===== src/rtl/seg7_scan_decoder_if.sv =====
// seg7_scan_decoder_if: signal bundle between a multiplexed 7-segment bus
// (and its test harness) and the scan decoder.
//
// Signalling: there is no valid/ready pair here. seg_in/an_in are sampled
// every clock with no back-pressure. new_digit is a one-cycle strobe that is
// coincident with the data_out/digit_valid update it announces. clear is a
// level sampled on the clock edge. fsm_state mirrors the decoder FSM for
// debug and checker binding: 0=IDLE, 1=TRACK, 2=CAPTURE, 3=HOLD.
interface seg7_scan_decoder_if #(
    parameter int DIGITS = 4
);
    logic [6:0]          seg_in;
    logic [DIGITS-1:0]   an_in;
    logic                clear;
    logic [4*DIGITS-1:0] data_out;
    logic [DIGITS-1:0]   digit_valid;
    logic                frame_valid;
    logic                new_digit;
    logic                code_err;
    logic [1:0]          fsm_state;

    // Display side / harness: drives the bus and clear, observes results
    modport master (
        output seg_in,
        output an_in,
        output clear,
        input  data_out,
        input  digit_valid,
        input  frame_valid,
        input  new_digit,
        input  code_err,
        input  fsm_state
    );

    // Decoder side
    modport slave (
        input  seg_in,
        input  an_in,
        input  clear,
        output data_out,
        output digit_valid,
        output frame_valid,
        output new_digit,
        output code_err,
        output fsm_state
    );
endinterface


===== src/rtl/seg7_scan_decoder.sv =====
// seg7_scan_decoder: recovers hex nibbles from a time-multiplexed,
// active-low 7-segment display bus (segments {g,f,e,d,c,b,a} + one-hot-low
// anodes). Each digit slot must be stable for STABLE_CYCLES samples before
// it is decoded into data_out; blanks invalidate a digit, unknown patterns
// raise a sticky code_err.
//
// Build option: define SEG7_INPUT_SYNC_EN to pass seg_in/an_in through a
// 2-flop synchroniser (reset to all-ones) before sampling; this adds two
// cycles of capture latency and is meant for asynchronous/off-chip buses.
module seg7_scan_decoder #(
    parameter int DIGITS        = 4,
    parameter int STABLE_CYCLES = 8
) (
    input  logic               clk,
    input  logic               rst_n,
    seg7_scan_decoder_if.slave bus
);
    localparam int         IW         = (DIGITS > 1) ? $clog2(DIGITS) : 1;
    localparam logic [7:0] STABLE_MAX = 8'(STABLE_CYCLES);

    typedef enum logic [1:0] {
        S_IDLE    = 2'd0,
        S_TRACK   = 2'd1,
        S_CAPTURE = 2'd2,
        S_HOLD    = 2'd3
    } state_t;

    // ------------------------------------------------------------------
    // Input path (optionally synchronised)
    // ------------------------------------------------------------------
    logic [6:0]        seg_s;
    logic [DIGITS-1:0] an_s;

`ifdef SEG7_INPUT_SYNC_EN
    logic [6:0]        seg_meta_q;
    logic [6:0]        seg_sync_q;
    logic [DIGITS-1:0] an_meta_q;
    logic [DIGITS-1:0] an_sync_q;

    // Two-flop synchroniser; resets to all-ones, i.e. a dark display
    always_ff @(posedge clk or negedge rst_n) begin
        if (!rst_n) begin
            seg_meta_q <= '1;
            seg_sync_q <= '1;
            an_meta_q  <= '1;
            an_sync_q  <= '1;
        end else begin
            seg_meta_q <= bus.seg_in;
            seg_sync_q <= seg_meta_q;
            an_meta_q  <= bus.an_in;
            an_sync_q  <= an_meta_q;
        end
    end

    assign seg_s = seg_sync_q;
    assign an_s  = an_sync_q;
`else
    assign seg_s = bus.seg_in;
    assign an_s  = bus.an_in;
`endif

    // ------------------------------------------------------------------
    // Sample register and stability counter
    // ------------------------------------------------------------------
    logic [6:0]        seg_q;
    logic [DIGITS-1:0] an_q;
    logic [7:0]        cnt_q;
    logic [7:0]        cnt_d;
    logic              changed;
    logic              an_onehot;

    // True when exactly one anode line is driven low
    function automatic logic onehot_low(input logic [DIGITS-1:0] an);
        int unsigned zeros;
        zeros = 0;
        for (int i = 0; i < DIGITS; i++) begin
            if (!an[i]) zeros++;
        end
        return (zeros == 1);
    endfunction

    // Compare the incoming sample with the held one and advance the run length
    always_comb begin
        changed   = ({seg_s, an_s} != {seg_q, an_q});
        an_onehot = onehot_low(an_s);
        cnt_d     = cnt_q;
        if (changed) begin
            cnt_d = 8'd1;
        end else if (cnt_q < STABLE_MAX) begin
            cnt_d = cnt_q + 8'd1;
        end
    end

    // Register the sample every cycle; clear only restarts the run count
    always_ff @(posedge clk or negedge rst_n) begin
        if (!rst_n) begin
            seg_q <= '0;
            an_q  <= '0;
            cnt_q <= '0;
        end else if (bus.clear) begin
            cnt_q <= '0;
        end else begin
            seg_q <= seg_s;
            an_q  <= an_s;
            cnt_q <= cnt_d;
        end
    end

    // ------------------------------------------------------------------
    // Capture FSM
    // ------------------------------------------------------------------
    state_t state_q;
    state_t state_d;
    logic   capture_en;

    // State register
    always_ff @(posedge clk or negedge rst_n) begin
        if (!rst_n) state_q <= S_IDLE;
        else        state_q <= state_d;
    end

    // Next state: any change of the sample restarts tracking (or drops to
    // IDLE if the anodes are no longer one-hot); a run that reaches
    // STABLE_CYCLES is captured exactly once.
    always_comb begin
        state_d = state_q;
        case (state_q)
            S_IDLE: begin
                if (an_onehot) state_d = S_TRACK;
            end
            S_TRACK: begin
                if (changed)                   state_d = an_onehot ? S_TRACK : S_IDLE;
                else if (cnt_d == STABLE_MAX)  state_d = S_CAPTURE;
            end
            S_CAPTURE, S_HOLD: begin
                if (changed) state_d = an_onehot ? S_TRACK : S_IDLE;
                else         state_d = S_HOLD;
            end
            default: state_d = S_IDLE;
        endcase
        if (bus.clear) state_d = S_IDLE;
    end

    // FSM outputs: the capture strobe and the debug state view
    always_comb begin
        capture_en    = (state_q == S_CAPTURE);
        bus.fsm_state = state_q;
    end

    // ------------------------------------------------------------------
    // Pattern decode and digit selection (from the held, stable sample)
    // ------------------------------------------------------------------
    logic          dec_hit;
    logic          dec_blank;
    logic [3:0]    dec_nib;
    logic [IW-1:0] digit_idx;

    // Map the active-low segment pattern back to its hex nibble
    always_comb begin
        dec_hit   = 1'b1;
        dec_nib   = 4'h0;
        dec_blank = (seg_q == 7'h7F);
        case (seg_q)
            7'h40:   dec_nib = 4'h0;
            7'h79:   dec_nib = 4'h1;
            7'h24:   dec_nib = 4'h2;
            7'h30:   dec_nib = 4'h3;
            7'h19:   dec_nib = 4'h4;
            7'h12:   dec_nib = 4'h5;
            7'h02:   dec_nib = 4'h6;
            7'h78:   dec_nib = 4'h7;
            7'h00:   dec_nib = 4'h8;
            7'h10:   dec_nib = 4'h9;
            7'h08:   dec_nib = 4'hA;
            7'h03:   dec_nib = 4'hB;
            7'h27:   dec_nib = 4'hC;
            7'h21:   dec_nib = 4'hD;
            7'h06:   dec_nib = 4'hE;
            7'h0E:   dec_nib = 4'hF;
            default: dec_hit = 1'b0;
        endcase
    end

    // Position of the low anode; only meaningful while capturing (one-hot)
    always_comb begin
        digit_idx = '0;
        for (int i = 0; i < DIGITS; i++) begin
            if (!an_q[i]) digit_idx = IW'(i);
        end
    end

    // ------------------------------------------------------------------
    // Recovered value registers
    // ------------------------------------------------------------------
    logic [4*DIGITS-1:0] data_q;
    logic [DIGITS-1:0]   valid_q;
    logic                new_digit_q;
    logic                err_q;

    // Apply a capture to the selected digit; clear wins over a capture
    always_ff @(posedge clk or negedge rst_n) begin
        if (!rst_n) begin
            data_q      <= '0;
            valid_q     <= '0;
            new_digit_q <= 1'b0;
            err_q       <= 1'b0;
        end else if (bus.clear) begin
            data_q      <= '0;
            valid_q     <= '0;
            new_digit_q <= 1'b0;
            err_q       <= 1'b0;
        end else begin
            new_digit_q <= 1'b0;
            if (capture_en) begin
                if (dec_hit) begin
                    data_q[{digit_idx, 2'b00} +: 4] <= dec_nib;
                    valid_q[digit_idx]              <= 1'b1;
                    new_digit_q                     <= 1'b1;
                end else if (dec_blank) begin
                    valid_q[digit_idx] <= 1'b0;
                end else begin
                    err_q <= 1'b1;
                end
            end
        end
    end

    assign bus.data_out    = data_q;
    assign bus.digit_valid = valid_q;
    assign bus.frame_valid = &valid_q;
    assign bus.new_digit   = new_digit_q;
    assign bus.code_err    = err_q;

endmodule


===== src/flat_wrapper.sv =====
// flat-port wrapper written by rule: the top's interface ports become plain ports
module seg7_scan_decoder_flat 
#(
    parameter int DIGITS        = 4,
    parameter int STABLE_CYCLES = 8
)
  (clk, rst_n, bus_seg_in, bus_an_in, bus_clear, bus_data_out, bus_digit_valid, bus_frame_valid, bus_new_digit, bus_code_err, bus_fsm_state);
  seg7_scan_decoder_if #(.DIGITS(DIGITS)) bus_i ();
  input  logic clk;
  input  logic rst_n;
  input wire logic [$bits(bus_i.seg_in)-1:0] bus_seg_in;
  input wire logic [$bits(bus_i.an_in)-1:0] bus_an_in;
  input wire logic [$bits(bus_i.clear)-1:0] bus_clear;
  output wire logic [$bits(bus_i.data_out)-1:0] bus_data_out;
  output wire logic [$bits(bus_i.digit_valid)-1:0] bus_digit_valid;
  output wire logic [$bits(bus_i.frame_valid)-1:0] bus_frame_valid;
  output wire logic [$bits(bus_i.new_digit)-1:0] bus_new_digit;
  output wire logic [$bits(bus_i.code_err)-1:0] bus_code_err;
  output wire logic [$bits(bus_i.fsm_state)-1:0] bus_fsm_state;
  assign bus_i.seg_in = bus_seg_in;
  assign bus_i.an_in = bus_an_in;
  assign bus_i.clear = bus_clear;
  assign bus_data_out = bus_i.data_out;
  assign bus_digit_valid = bus_i.digit_valid;
  assign bus_frame_valid = bus_i.frame_valid;
  assign bus_new_digit = bus_i.new_digit;
  assign bus_code_err = bus_i.code_err;
  assign bus_fsm_state = bus_i.fsm_state;
  seg7_scan_decoder #(.DIGITS(DIGITS), .STABLE_CYCLES(STABLE_CYCLES)) u_core (.clk(clk), .rst_n(rst_n), .bus(bus_i));
endmodule

===== config.mk =====
export PLATFORM = asap7
export DESIGN_NAME = seg7_scan_decoder_flat
export DESIGN_NICKNAME = d
export VERILOG_FILES = /design/src/rtl/seg7_scan_decoder_if.sv /design/src/rtl/seg7_scan_decoder.sv /design/src/flat_wrapper.sv
export SDC_FILE = /design/constraint.sdc
export NUM_CORES = 1
export LEC_CHECK = 0
export ABC_AREA = 1
export BUFFER_PORTS_ARGS = -buffer_cell BUFx4_ASAP7_75t_R
export CORE_UTILIZATION = 59
export CORNER = BC
export CTS_CLUSTER_DIAMETER = 5
export DETAILED_ROUTE_END_ITERATION = 10
export PLACE_DENSITY = 0.82
export SLEW_MARGIN = 20
export SYNTH_ARGS = -nofsm -noshare
export SYNTH_HDL_FRONTEND = slang
export SYNTH_SLANG_ARGS = --single-unit

===== constraint.sdc =====
# times in ps, capacitances in fF
create_clock -name clk -period 299 [get_ports clk]
set_input_delay 59.8 -clock clk [delete_from_list [all_inputs] [get_ports clk]]
set_output_delay 59.8 -clock clk [all_outputs]
set_load 2 [all_outputs]

# After elaboration in Yosys (flattened, before gate mapping)

Index checks and enable logic that the tools add are counted.

Register bits after elaboration: 43
Bits in latches: 0
Memory bits (writable): 0
Bits in read-only memories: 0
Input port bits: 14
Logic and storage cells: 96
Memories: 0

Add/subtract/negate cells: 5
Multiply operators: 0
Div/mod/pow operators: 0
Order comparisons: 3
Eq/ne operators: 26
Shift operators: 2
Mux-type cells: 36
Bitwise operators: 3
Reduce and logical (&&, ||, !) cells: 13

Operator list:

| operator                                                                      | number |
|---|---|
| 32-bit two-way mux                                                            | 3 |
| 32-bit by 1-bit adder with 32-bit output (second input constant)              | 2 |
| 4-bit one-hot mux with 15 select lines                                        | 1 |
| 16-bit two-way mux                                                            | 3 |
| 32-bit by 1-bit equality test with 1-bit output (second input constant)       | 1 |
| 7-bit by 6-bit equality test with 1-bit output (second input constant)        | 4 |
| 7-bit equality test (second input constant)                                   | 4 |
| 8-bit two-way mux                                                             | 3 |
| 7-bit by 5-bit equality test with 1-bit output (second input constant)        | 3 |
| 16-bit bitwise mux                                                            | 1 |
| 4-bit two-way mux                                                             | 4 |
| 16-bit OR reduction                                                           | 1 |
| 4-bit by 6-bit variable shift with 16-bit output (first input constant)       | 1 |
| 4-bit by 6-bit variable part select with 16-bit output                        | 1 |
| 7-bit by 2-bit equality test with 1-bit output (second input constant)        | 2 |
| 7-bit by 4-bit equality test with 1-bit output (second input constant)        | 2 |
| 2-bit two-way mux                                                             | 7 |
| 1-bit two-way mux                                                             | 12 |
| 11-bit inequality test                                                        | 1 |
| 8-bit by 1-bit adder with 8-bit output (second input constant)                | 1 |
| 8-bit by 4-bit equality test with 1-bit output (second input constant)        | 1 |
| 8-bit by 4-bit less-than comparator with 1-bit output (second input constant) | 1 |
| 7-bit by 3-bit equality test with 1-bit output (second input constant)        | 1 |
| 7-bit logical NOT                                                             | 1 |
| other kinds (22)                                                              | 27 |

# Depth between registers and ports, before layout

Gate-level depths: netlist of run 1.

Depth after elaboration: 13
Depth in mapped cells: 12
Mapped depth without buffers: 11

# Worst setup path after synthesis of run 1

OpenSTA, ideal clock, no wires.

Kind: reg2reg
Start: register u_core.seg_q[2]
End: register u_core.data_q[11], in the netlist u_core.bus.data_out[11]
Setup time: 15.7 ps
Arrival time: 223.5 ps
Required time: 283.3 ps
Slack: 59.8 ps
Stages on the path, launching flop included: 11
Path buffers: 0
Clock period less this slack: 239.2 ps
Path through: DFFASRHQNx1 -> INVx2 -> NOR2x1 -> NAND2x1 -> AOI21x1 -> NOR2x1 -> NAND2x2 -> OAI21x1 -> INVx6 -> NAND2x2 -> OAI22x1

Word-level cells in the longest chain between the ends: 7
Elaborated cells between the ends (all ways): 26
Those cells by class: 15 x eq/ne; 1 x shift; 6 x mux; 4 x reduce/logical

Ends and longest elaborated chain:

| what                                                                         | line                     | RTL |
|---|---|---|
| start, declared                                                              | seg7_scan_decoder.sv:65  | `logic [6:0] seg_q;` |
| start signal, assigned                                                       | seg7_scan_decoder.sv:103 | `seg_q <= seg_s;` |
| 7-bit by 4-bit equality test with 1-bit output, or another cell as far along | seg7_scan_decoder.sv:163 | `case (seg_q)` |
| 4-bit one-hot mux with 15 select lines                                       | seg7_scan_decoder.sv:163 |  |
| 4-bit by 6-bit variable part select with 16-bit output                       | seg7_scan_decoder.sv:216 | `data_q[{digit_idx, 2'b00} +: 4] <= dec_nib;` |
| 16-bit bitwise mux                                                           | seg7_scan_decoder.sv:216 |  |
| 16-bit two-way mux                                                           | seg7_scan_decoder.sv:215 | `if (dec_hit) begin` |
| 16-bit two-way mux                                                           | seg7_scan_decoder.sv:214 | `if (capture_en) begin` |
| 16-bit two-way mux                                                           | seg7_scan_decoder.sv:207 | `end else if (bus.clear) begin` |
| end signal, assigned by index                                                | seg7_scan_decoder.sv:216 |  |
| end, declared                                                                | seg7_scan_decoder.sv:195 | `logic [4*DIGITS-1:0] data_q;` |

Several ways; a longest one is shown, not always the timed one. The select of a mux whose other input is x is not followed.
A chain may end at the register's enable or synchronous reset.

# Worst setup path after layout of run 1

Start: register u_core.seg_q[4]
End: register u_core.data_q[3], in the netlist u_core.bus.data_out[3]

Same word-level chain as after synthesis.

==> results of run 1 <==
## path summary, 6_finish.rpt
| kind | endpoint | slack (ps) | cells past startpoint |
|---|---|---|---|
| min in group clk | u_core.seg_q[1] | 34 | 2 |
| worst max register to register | u_core.bus.data_out[3] | 29 | 10 |
| max in group asynchronous | u_core.seg_q[0] | 249 | 1 |
| worst min-delay path | u_core.bus.digit_valid[3] | 29 | 1 |
| worst max-delay path | u_core.bus.data_out[3] | 29 | 10 |
| worst min register to register | u_core.bus.data_out[12] | 37 | 1 |
## cell type report
class                           instances  area share
Timing Repair Buffer                   41     0.07841
Tie cell                               43     0.03562
Tap cell                               64     0.03534
Clock buffer                            6    0.008283
Multi-Input combinational cell        231      0.4749
Clock inverter                          2    0.002761
Sequential cell                        43      0.3087
Inverter                               64     0.05605
## state kept, by name, indices dropped and copies added (netlist names)
name                    cells
u_core.bus.fsm_state        2
u_core.an_q                 4
u_core.cnt_q                8
u_core.bus.digit_valid      4
u_core.seg_q                7
u_core.bus.code_err         1
u_core.bus.new_digit        1
u_core.bus.data_out        16
## layer usage
metal,routed length [um],track usage,part of all wire
M4,67,0.02781,0.091
M7,0,0,0
M2,271,0.1908,0.37
M5,12,0.01667,0.016
M3,381,0.1815,0.52
M6,0,0,0
## cells in the final DEF, fill, tap and decap left out, drive strengths merged, types with 7 or more instances in the layout
cell,count
AND2,10
AND3,14
AO21,16
AOI21,13
BUF,47
DFFASRHQN,43
INV,66
NAND2,59
NAND3,7
NOR2,53
OAI21,18
OAI22,14
TIEHI,43
## power groups by stage
stage / registers [mW] / clock network, mW / logic (mW)
final: 0.157 / 0.103 / 0.130
after global placement: 0.161 / 0 / 0.129
after CTS: 0.157 / 0.104 / 0.131
after detailed placement: 0.161 / 0 / 0.130
after global routing: 0.158 / 0.109 / 0.137
after floorplan: 0.152 / 0 / 0.122
## cell families (layout without fill, tap and decap cells)
kind of cell | Yosys count | in the layout | share of synthesized area
compound gates | 69 | 69 | 0.1783
buf+inv | 75 | 113 | 0.09204
simple gates | 151 | 151 | 0.3327
xor+xnor | 11 | 11 | 0.03867
flops | 43 | 43 | 0.3573
other cells | 1 | 43 | 0.0009588
## worst max-delay path: stages (launching register included)
cell and delay, ps:
DFFASRHQNx1_ASAP7_75t_R 76, NAND2x1_ASAP7_75t_R 28, NOR2x2_ASAP7_75t_R 15, INVx1_ASAP7_75t_R 17, AOI21x1_ASAP7_75t_R 13, NOR2x1_ASAP7_75t_R 14, NAND2x2_ASAP7_75t_R 14, OAI21x1_ASAP7_75t_R 36
INVx6_ASAP7_75t_R 19, NAND2x2_ASAP7_75t_R 16, OAI22x1_ASAP7_75t_R 10
==> results.toml, run 1 <==
[clock_network]
cts_made_buffers = 5
clk_latency_ps = 41
tritoncts = "done"
cts-hold-fix-buffers = 0
postCtsSetupBuffers = 0
cts_max_path_buffers = 2
cts_root_buf = "BUFx2_ASAP7_75t_R"
tritoncts_num_sinks = 43
cts_resized = 0
ctsHtreeMaxLevel = 2
clk_transition_reported_paths_ps = 28

[synthesis]
post_synth_most_frequent_cells = "INVx1_ASAP7_75t_R (59), NOR2x1_ASAP7_75t_R (50), NAND2x1_ASAP7_75t_R (44)"
ys_async_sr_fraction = 1.000
synthFlopType = "DFFASRHQNx1_ASAP7_75t_R"
synth-seq-area-share = 0.3573
ys_ff_latch = 43
synth.top_cell.area_share = 0.3573
netlist_instances = 350
yosys.cell_types.count = 29
yosysMostFrequentCell = "INVx1_ASAP7_75t_R"
synth.top_cells.by_area = "DFFASRHQNx1_ASAP7_75t_R (36%), NOR2x1_ASAP7_75t_R (9.6%), NAND2x1_ASAP7_75t_R (8.4%)"
synth-warning-count = 1
post_synth_instance_area_um2 = 45.62
postSynthAreaPerCell_um2 = 0.1303
synth_top_cell_by_area = "DFFASRHQNx1_ASAP7_75t_R"

[timing]
timing.hold.ws_ps = 28.71
setup_tns_ps = 0
worstMarginPinSlew_ps = 78.15
final-setup-viol-count = 0
min_period_ps = 269.7
final.setup_skew_ps = 4.442
finalMaxSlewViolations = 0
slew_headroom = 0.7558
final.setup.worst_slack_ps = 29.28
rsz_0062_raised_after_global_routing = "false"
final_hold_viol_count = 0
layout_worst_path_cycle_share = 0.9021
maxClockFrequency_mhz = 3708

[placed_design]
detailedPlace.worstSlack_ps = 36.10
place.detailed.hpwl_um = 611.5
numPortBuffers = 38
placed_area_um2 = 52.23
gp_congestion = 0.5683
post-place-cells = 486

[floorplanning]
fp.dieArea_um2 = 116.5
floorplan.initialDensity = 0.6036
io_pins = 39
site_rows = 32
fp.coreArea_um2 = 75.58
fp.dieH_um = 10.79
die_width_um = 10.79

[power]
finalPower_mw = 0.3897
pwr_density_cell_nw_per_um2 = 7379
power_share_of_the_combinational_group = 0.334
p_leak_nw = 26.92
sw_frac_of_total = 0.4338
switchingPower_mw = 0.1690
clockPowerShare = 0.263
ir_worst_vdd_mv = 2.401
intPower_mw = 0.2206
p_seq_frac = 0.402

[run]
maxCapViolations = 0

[drt]
total_number_of_vias = 2963
drcViolationCount = 0
drt-pass1-iter-count = 2
totalWireLength_um = 733
drtIter0Drc = 90
avgRoutedWirePerCell_um = 1.484
number_of_nets_with_antenna_violations_after_detailed_routing = 0
drt-vias-per-instance = 5.998

[worst_setup_path]
critical_path_source_type = "flip-flop"
critical_path_startpoint = "u_core.seg_q[4]"
critPathRequiredTime_ps = 334
crit_type = "reg2reg"
endpoint_kind = "flip-flop"
regToRegStartpoint = "u_core.seg_q[4]"
critPathMaxFanout = 8
crit_arrival_ps = 305

[grt]
grt_use_total = 0.08577
grt-ovfl-total = 0
grt_start_max_net_pins = 44
global_route_wire_length_before_repair_um = 1273
grt_pass1_vias = 2809

[final_layout]
drive_above_1_share = 0.2186
diodes = 0
finalNonFillerCells = 494
final_net_count = 443
final_core_utilization = 0.6987
footprint_of_the_multi_input_gates_um2 = 25.08
areaGrowthSynthToFinish_pct = 15.76
final_cell_area_um2 = 52.81
seqCellArea_um2 = 16.30
count_of_filler_cells_inserted_in_the_layout = 406

[outcome]
outcome = "completed"

[worst_hold_path]
holdCritPathClass = "in2async"
No activity file was read; power rests on OpenSTA's default activity.
==> inputs of run 2 (changes only) <==
CORE_UTILIZATION = 60   (was 59)
CTS_BUF_LIST = BUFx8_ASAP7_75t_R   (was not set)
PLACE_DENSITY = 0.83   (was 0.82)
==> run 2 against run 1 <==
  * Register-to-register slack better by 3 ps
  * First-iteration DRC count down 42%
  * Routed wire length grew 2.0%
  * Final area up 0.91%
  * Fmax rose by 1.2%
  * Clock skew shrank 2.3 ps
  * Via count up 0.40%
  * Non-clock buffer count fell by 1
==> results.toml, run 2 (synthesized netlist as in run 1, its figures left out) <==
[worst_setup_path]
critPathRequiredTime_ps = 330
crit_arrival_ps = 297
critical_path.reg2reg.endpoint = "u_core.bus.data_out[9]"
critical_path_source_type = "flip-flop"
worst_path_max_delay_cell = "DFFASRHQNx1_ASAP7_75t_R"
worst_r2r_path_depth = 10
regToRegStartpoint = "u_core.seg_q[4]"
endpoint_kind = "flip-flop"
worstPathCellList = "NAND2x1, NOR2x2, INVx1, AOI21x1, NOR2x1, NAND2x2, OAI21x1, INVx6, NAND2x2, OAI22x1"
r2r_setup_slack_ps = 32
crit_path_frequent_cell = "NAND2x2_ASAP7_75t_R"
critPathMaxFanout = 8
crit_type = "reg2reg"
crit_path_max_incr_delay_ps = 72

[floorplanning]
io_pins = 39
fp.dieArea_um2 = 114.9
fp.dieH_um = 10.72
site_rows = 31
floorplan.initialDensity = 0.6308
fp.coreArea_um2 = 72.32
die_width_um = 10.72

[timing]
rsz_0062_raised_after_global_routing = "false"
final-setup-viol-count = 0
slew_headroom = 0.7404
layout_worst_path_cycle_share = 0.8915
min_period_ps = 266.6
maxClockFrequency_mhz = 3751
setup_tns_ps = 0
worstMarginPinSlew_ps = 83.09
finalMaxSlewViolations = 0
final.setup_skew_ps = 2.112
final_hold_viol_count = 0

[final_layout]
count_of_filler_cells_inserted_in_the_layout = 405
diodes = 0
areaGrowthSynthToFinish_pct = 16.81
final_net_count = 442
final_cell_area_um2 = 53.29
largest_register_ff_count = 16
layout_common_cells = "INVx1_ASAP7_75t_R (59), NOR2x1_ASAP7_75t_R (50), NAND2x1_ASAP7_75t_R (44)"
footprint_of_the_multi_input_gates_um2 = 25.08
drive_above_1_share = 0.2168
seqCellArea_um2 = 16.30
layout_commonest_cell = "INVx1_ASAP7_75t_R"

[outcome]
outcome = "completed"

[drt]
total_number_of_vias = 2975
number_of_nets_with_antenna_violations_after_detailed_routing = 0
avgRoutedWirePerCell_um = 1.523
drt-pass1-iter-count = 4
drcViolationCount = 0
m2_length_um = 255
m3WireLength_um = 412
totalWireLength_um = 748
drt-vias-per-instance = 6.059
drtIter0Drc = 52
wl_m4_um = 67

[grt]
grt_pass1_vias = 2909
grt_use_total = 0.08630
grt-ovfl-total = 0
global_route_wire_length_before_repair_um = 1289
grt_start_max_net_pins = 44

[placed_design]
place.detailed.hpwl_um = 617.1
numPortBuffers = 38
placed_area_um2 = 52.14
gp_congestion = 0.5665

[clock_network]
tritoncts_num_sinks = 43
clk_latency_ps = 38
ctsHtreeMaxLevel = 2
postCtsSetupBuffers = 0
cts_resized = 0
clk_transition_reported_paths_ps = 14
cts_root_buf = "BUFx8_ASAP7_75t_R"
cts_max_path_buffers = 2
cts_made_buffers = 5
tritoncts = "done"
cts-hold-fix-buffers = 0

[worst_hold_path]
holdCritPathClass = "in2async"

[power]
pwr_density_cell_nw_per_um2 = 8536
p_leak_nw = 27.53
finalPower_mw = 0.4549
ir_worst_vdd_mv = 3.481

[run]
maxCapViolations = 0
==> run 2: how the worst max path moves through the flow <==
stage                               start  slack [ps]  depth (start not counted)                      end
after floorplan           u_core.seg_q[2]          60                         10  u_core.bus.data_out[11]
after global placement    u_core.seg_q[4]          41                         10  u_core.bus.data_out[15]
after detailed placement  u_core.seg_q[4]          36                         10   u_core.bus.data_out[9]
after CTS                 u_core.seg_q[4]          33                         10   u_core.bus.data_out[9]
after global routing      u_core.seg_q[4]          23                         10  u_core.bus.data_out[15]
final                     u_core.seg_q[4]          32                         10   u_core.bus.data_out[9]
==> run 2: critical path, delay by kind of cell, from the launching register on <==
kind            cells  cell delay, ps
compound gates      3              60
flops               1              72
simple gates        5              87
buf+inv             2              36
==> run 2: per-layer routing <==
metal,share of wire,up-vias,GRT usage
M1,-,1210,-
M6,0,0,0
M4,0.090,15,0.02813
M3,0.55,121,0.1976
M2,0.34,1629,0.1747
M5,0.016,0,0.01463
M7,0,-,0
==> run 2: stage by stage <==
step / utilization / hold slack [ps] / setup WS, ps / instances
2_1_floorplan: - / 36.36 / 59.79 / 392
3_3_place_gp: 0.7210 / 37.54 / 40.75 / 483
3_5_place_dp: 0.7210 / 37.82 / 35.66 / 483
4_1_cts: 0.7369 / 36.81 / 33.17 / 491
5_1_grt: 0.7369 / 35.97 / 23.11 / 491
6_report: 0.7369 / 34.73 / 32.44 / 491
==> run 2: final cells by class <==
class / instances / area share
repair buffers: 40 / 0.07715
inverters: 64 / 0.05554
clock inverters: 3 / 0.005198
clock buffers: 5 / 0.01642
flip-flops and latches: 43 / 0.3059
multi-input cells: 231 / 0.4706
well taps: 62 / 0.03393
tie cells: 43 / 0.03529
==> run 2: report_power, final <==
part           internal (mW)  leakage (nW)  switching, mW
Sequential             0.142          4.49         0.0161
Combinational         0.0492          22.1         0.0814
Clock                 0.0828         0.973         0.0837
Total                  0.274          27.5          0.181
==> inputs of run 3 (changes only) <==
ABC_AREA = not set   (was 1)
PLACE_DENSITY = 0.84   (was 0.83)
==> run 3 against run 2 <==
  * Routed wire length fell by 9.2%
  * Combinational power shrank 37%
  * Count of clock-buffer cells in the layout unchanged
  * Critical path depth is 4 lower
  * Critical path type unchanged
==> results.toml, run 3 <==
[outcome]
outcome = "completed"

[worst_setup_path]
critical_path_source_type = "flip-flop"
crit_type = "reg2reg"
regToRegStartpoint = "u_core.seg_q[0]"
critical_path.reg2reg.endpoint = "u_core.bus.fsm_state[0]"
r2r_setup_slack_ps = 37
critPathRequiredTime_ps = 331
crit_arrival_ps = 293
endpoint_kind = "flip-flop"
worst_r2r_path_depth = 6
critPathMaxFanout = 11

[clock_network]
clk_latency_ps = 37
tritoncts = "done"
cts_resized = 0
cts-hold-fix-buffers = 0
cts_max_path_buffers = 2
clk_transition_reported_paths_ps = 13
postCtsSetupBuffers = 0
cts_root_buf = "BUFx8_ASAP7_75t_R"
cts_made_buffers = 5
ctsHtreeMaxLevel = 2
tritoncts_num_sinks = 43

[synthesis]
synthFlopType = "DFFASRHQNx1_ASAP7_75t_R"
yosys.cell_types.count = 32
postSynthAreaPerCell_um2 = 0.1425
synth.top_cells.by_area = "DFFASRHQNx1_ASAP7_75t_R (43%), AOI221x1_ASAP7_75t_R (6.9%), AND2x2_ASAP7_75t_R (6.0%)"
synth-seq-area-share = 0.4269
post_synth_instance_area_um2 = 38.19
yosysMostFrequentCell = "DFFASRHQNx1_ASAP7_75t_R"
ys_async_sr_fraction = 1.000
ys_ff_latch = 43
synth.top_cell.area_share = 0.4269
netlist_instances = 268
synth-warning-count = 1
synth_top_cell_by_area = "DFFASRHQNx1_ASAP7_75t_R"
post_synth_most_frequent_cells = "DFFASRHQNx1_ASAP7_75t_R (43), INVx1_ASAP7_75t_R (41), AND2x2_ASAP7_75t_R (26)"

[grt]
global_route_wire_length_before_repair_um = 1141
grt_pass1_vias = 2495
grt-ovfl-total = 0
grt_start_max_net_pins = 44
grt_use_total = 0.08785

[floorplanning]
fp.coreArea_um2 = 62.15
site_rows = 29
io_pins = 39
fp.dieArea_um2 = 99.54
die_width_um = 9.977
floorplan.initialDensity = 0.6144
fp.dieH_um = 9.977

[final_layout]
diodes = 0
drive_above_1_share = 0.2725
layout_common_cells = "DFFASRHQNx1_ASAP7_75t_R (43), TIEHIx1_ASAP7_75t_R (43), INVx1_ASAP7_75t_R (42)"
areaGrowthSynthToFinish_pct = 19.55
final_cell_area_um2 = 45.65
largest_register_ff_count = 16
final_core_utilization = 0.7345
final_net_count = 358

[drt]
drt-pass1-iter-count = 3
avgRoutedWirePerCell_um = 1.685
drtIter0Drc = 76
drcViolationCount = 0
total_number_of_vias = 2657
totalWireLength_um = 679
drt-vias-per-instance = 6.593
number_of_nets_with_antenna_violations_after_detailed_routing = 0

[worst_hold_path]
holdCritPathClass = "in2async"

[placed_design]
numPortBuffers = 38
detailedPlace.worstSlack_ps = 36.30
gp_congestion = 0.5483
placed_area_um2 = 44.59
place.detailed.hpwl_um = 516.7

[timing]
final.setup.worst_slack_ps = 37.35
min_period_ps = 261.7
final-setup-viol-count = 0
worstMarginPinSlew_ps = 82.26
finalMaxSlewViolations = 0
final_hold_viol_count = 0
layout_worst_path_cycle_share = 0.8751
rsz_0062_raised_after_global_routing = "false"
timing.hold.ws_ps = 33.16
slew_headroom = 0.7429
final.setup_skew_ps = 2.313
setup_tns_ps = 0
maxClockFrequency_mhz = 3822

[power]
p_leak_nw = 22.48
pwr_density_cell_nw_per_um2 = 8514
ir_worst_vdd_mv = 2.956

[run]
maxCapViolations = 0
run 3: cell count changes in the layout (fill, tap and decap cells not counted), moves of 7 or more:
| cell | delta |
|---|---|
| OAI21x1_ASAP7_75t_R | -13 |
| AND2x2_ASAP7_75t_R | +17 |
| NAND2x2_ASAP7_75t_R | -14 |
| NAND2x1_ASAP7_75t_R | -36 |
| NOR2x1_ASAP7_75t_R | -35 |
| OR4x1_ASAP7_75t_R | +7 |
| AOI221x1_ASAP7_75t_R | +13 |
| OAI22x1_ASAP7_75t_R | -14 |
| NAND3x1_ASAP7_75t_R | -7 |
| INVx1_ASAP7_75t_R | -17 |
run 3: final cells by class:
type | instances | area (um^2)
Multi-Input combinational cell | 169 | 18.81
Tie cell | 43 | 1.881
Fill cell | 330 | 16.50
Clock inverter | 3 | 0.1895
Timing Repair Buffer | 40 | 4.053
Inverter | 42 | 1.852
Clock buffer | 5 | 0.8748
Sequential cell | 43 | 16.30
Tap cell | 58 | 1.691
run 3: logic make-up after synthesis:
group           Yosys count  synth area share
simple gates             96            0.2386
other cells               1          0.001145
flops                    43            0.4269
buf+inv                  55           0.07942
compound gates           59            0.1940
xor+xnor                 14           0.05995
run 3: worst max-delay path by stage:
stage | slack (ps) | endpoint | from | cells after the start
after floorplan | 62 | u_core.bus.fsm_state[0] | bus_seg_in[2] | 6
after global placement | 40 | u_core.bus.fsm_state[0] | bus_an_in[3] | 7
after detailed placement | 36 | u_core.bus.fsm_state[0] | bus_an_in[3] | 7
after CTS | 41 | u_core.bus.fsm_state[0] | u_core.seg_q[0] | 6
after global routing | 34 | u_core.bus.new_digit | u_core.seg_q[0] | 6
final | 37 | u_core.bus.fsm_state[0] | u_core.seg_q[0] | 6
run 3: stage by stage:
stage	instances	total power [mW]
after floorplan	310	0.2215
after global placement	395	0.2347
after detailed placement	395	0.2354
after CTS	403	0.3884
after global routing	403	0.3985
final	403	0.3887
run 3: power by group:
group / internal [mW] / switching, mW / leakage [nW]
clock: 0.0801 / 0.0755 / 0.875
combinational: 0.0355 / 0.0475 / 17.1
sequential: 0.138 / 0.0120 / 4.47
total: 0.254 / 0.135 / 22.5
run 3: metal layers:
metal | wire, um | GRT usage
M2 | 238 | 0.1871
M3 | 356 | 0.1883
M4 | 65 | 0.02794
M5 | 18 | 0.02314
M6 | 0 | 0
M7 | 0 | 0
run 3: critical path: stages, from the launching register on:
cell,delay (ps)
DFFASRHQNx1_ASAP7_75t_R,69
XNOR2x2_ASAP7_75t_R,32
OR4x1_ASAP7_75t_R,25
OR5x1_ASAP7_75t_R,44
OR5x1_ASAP7_75t_R,38
OR3x1_ASAP7_75t_R,22
OA211x2_ASAP7_75t_R,25
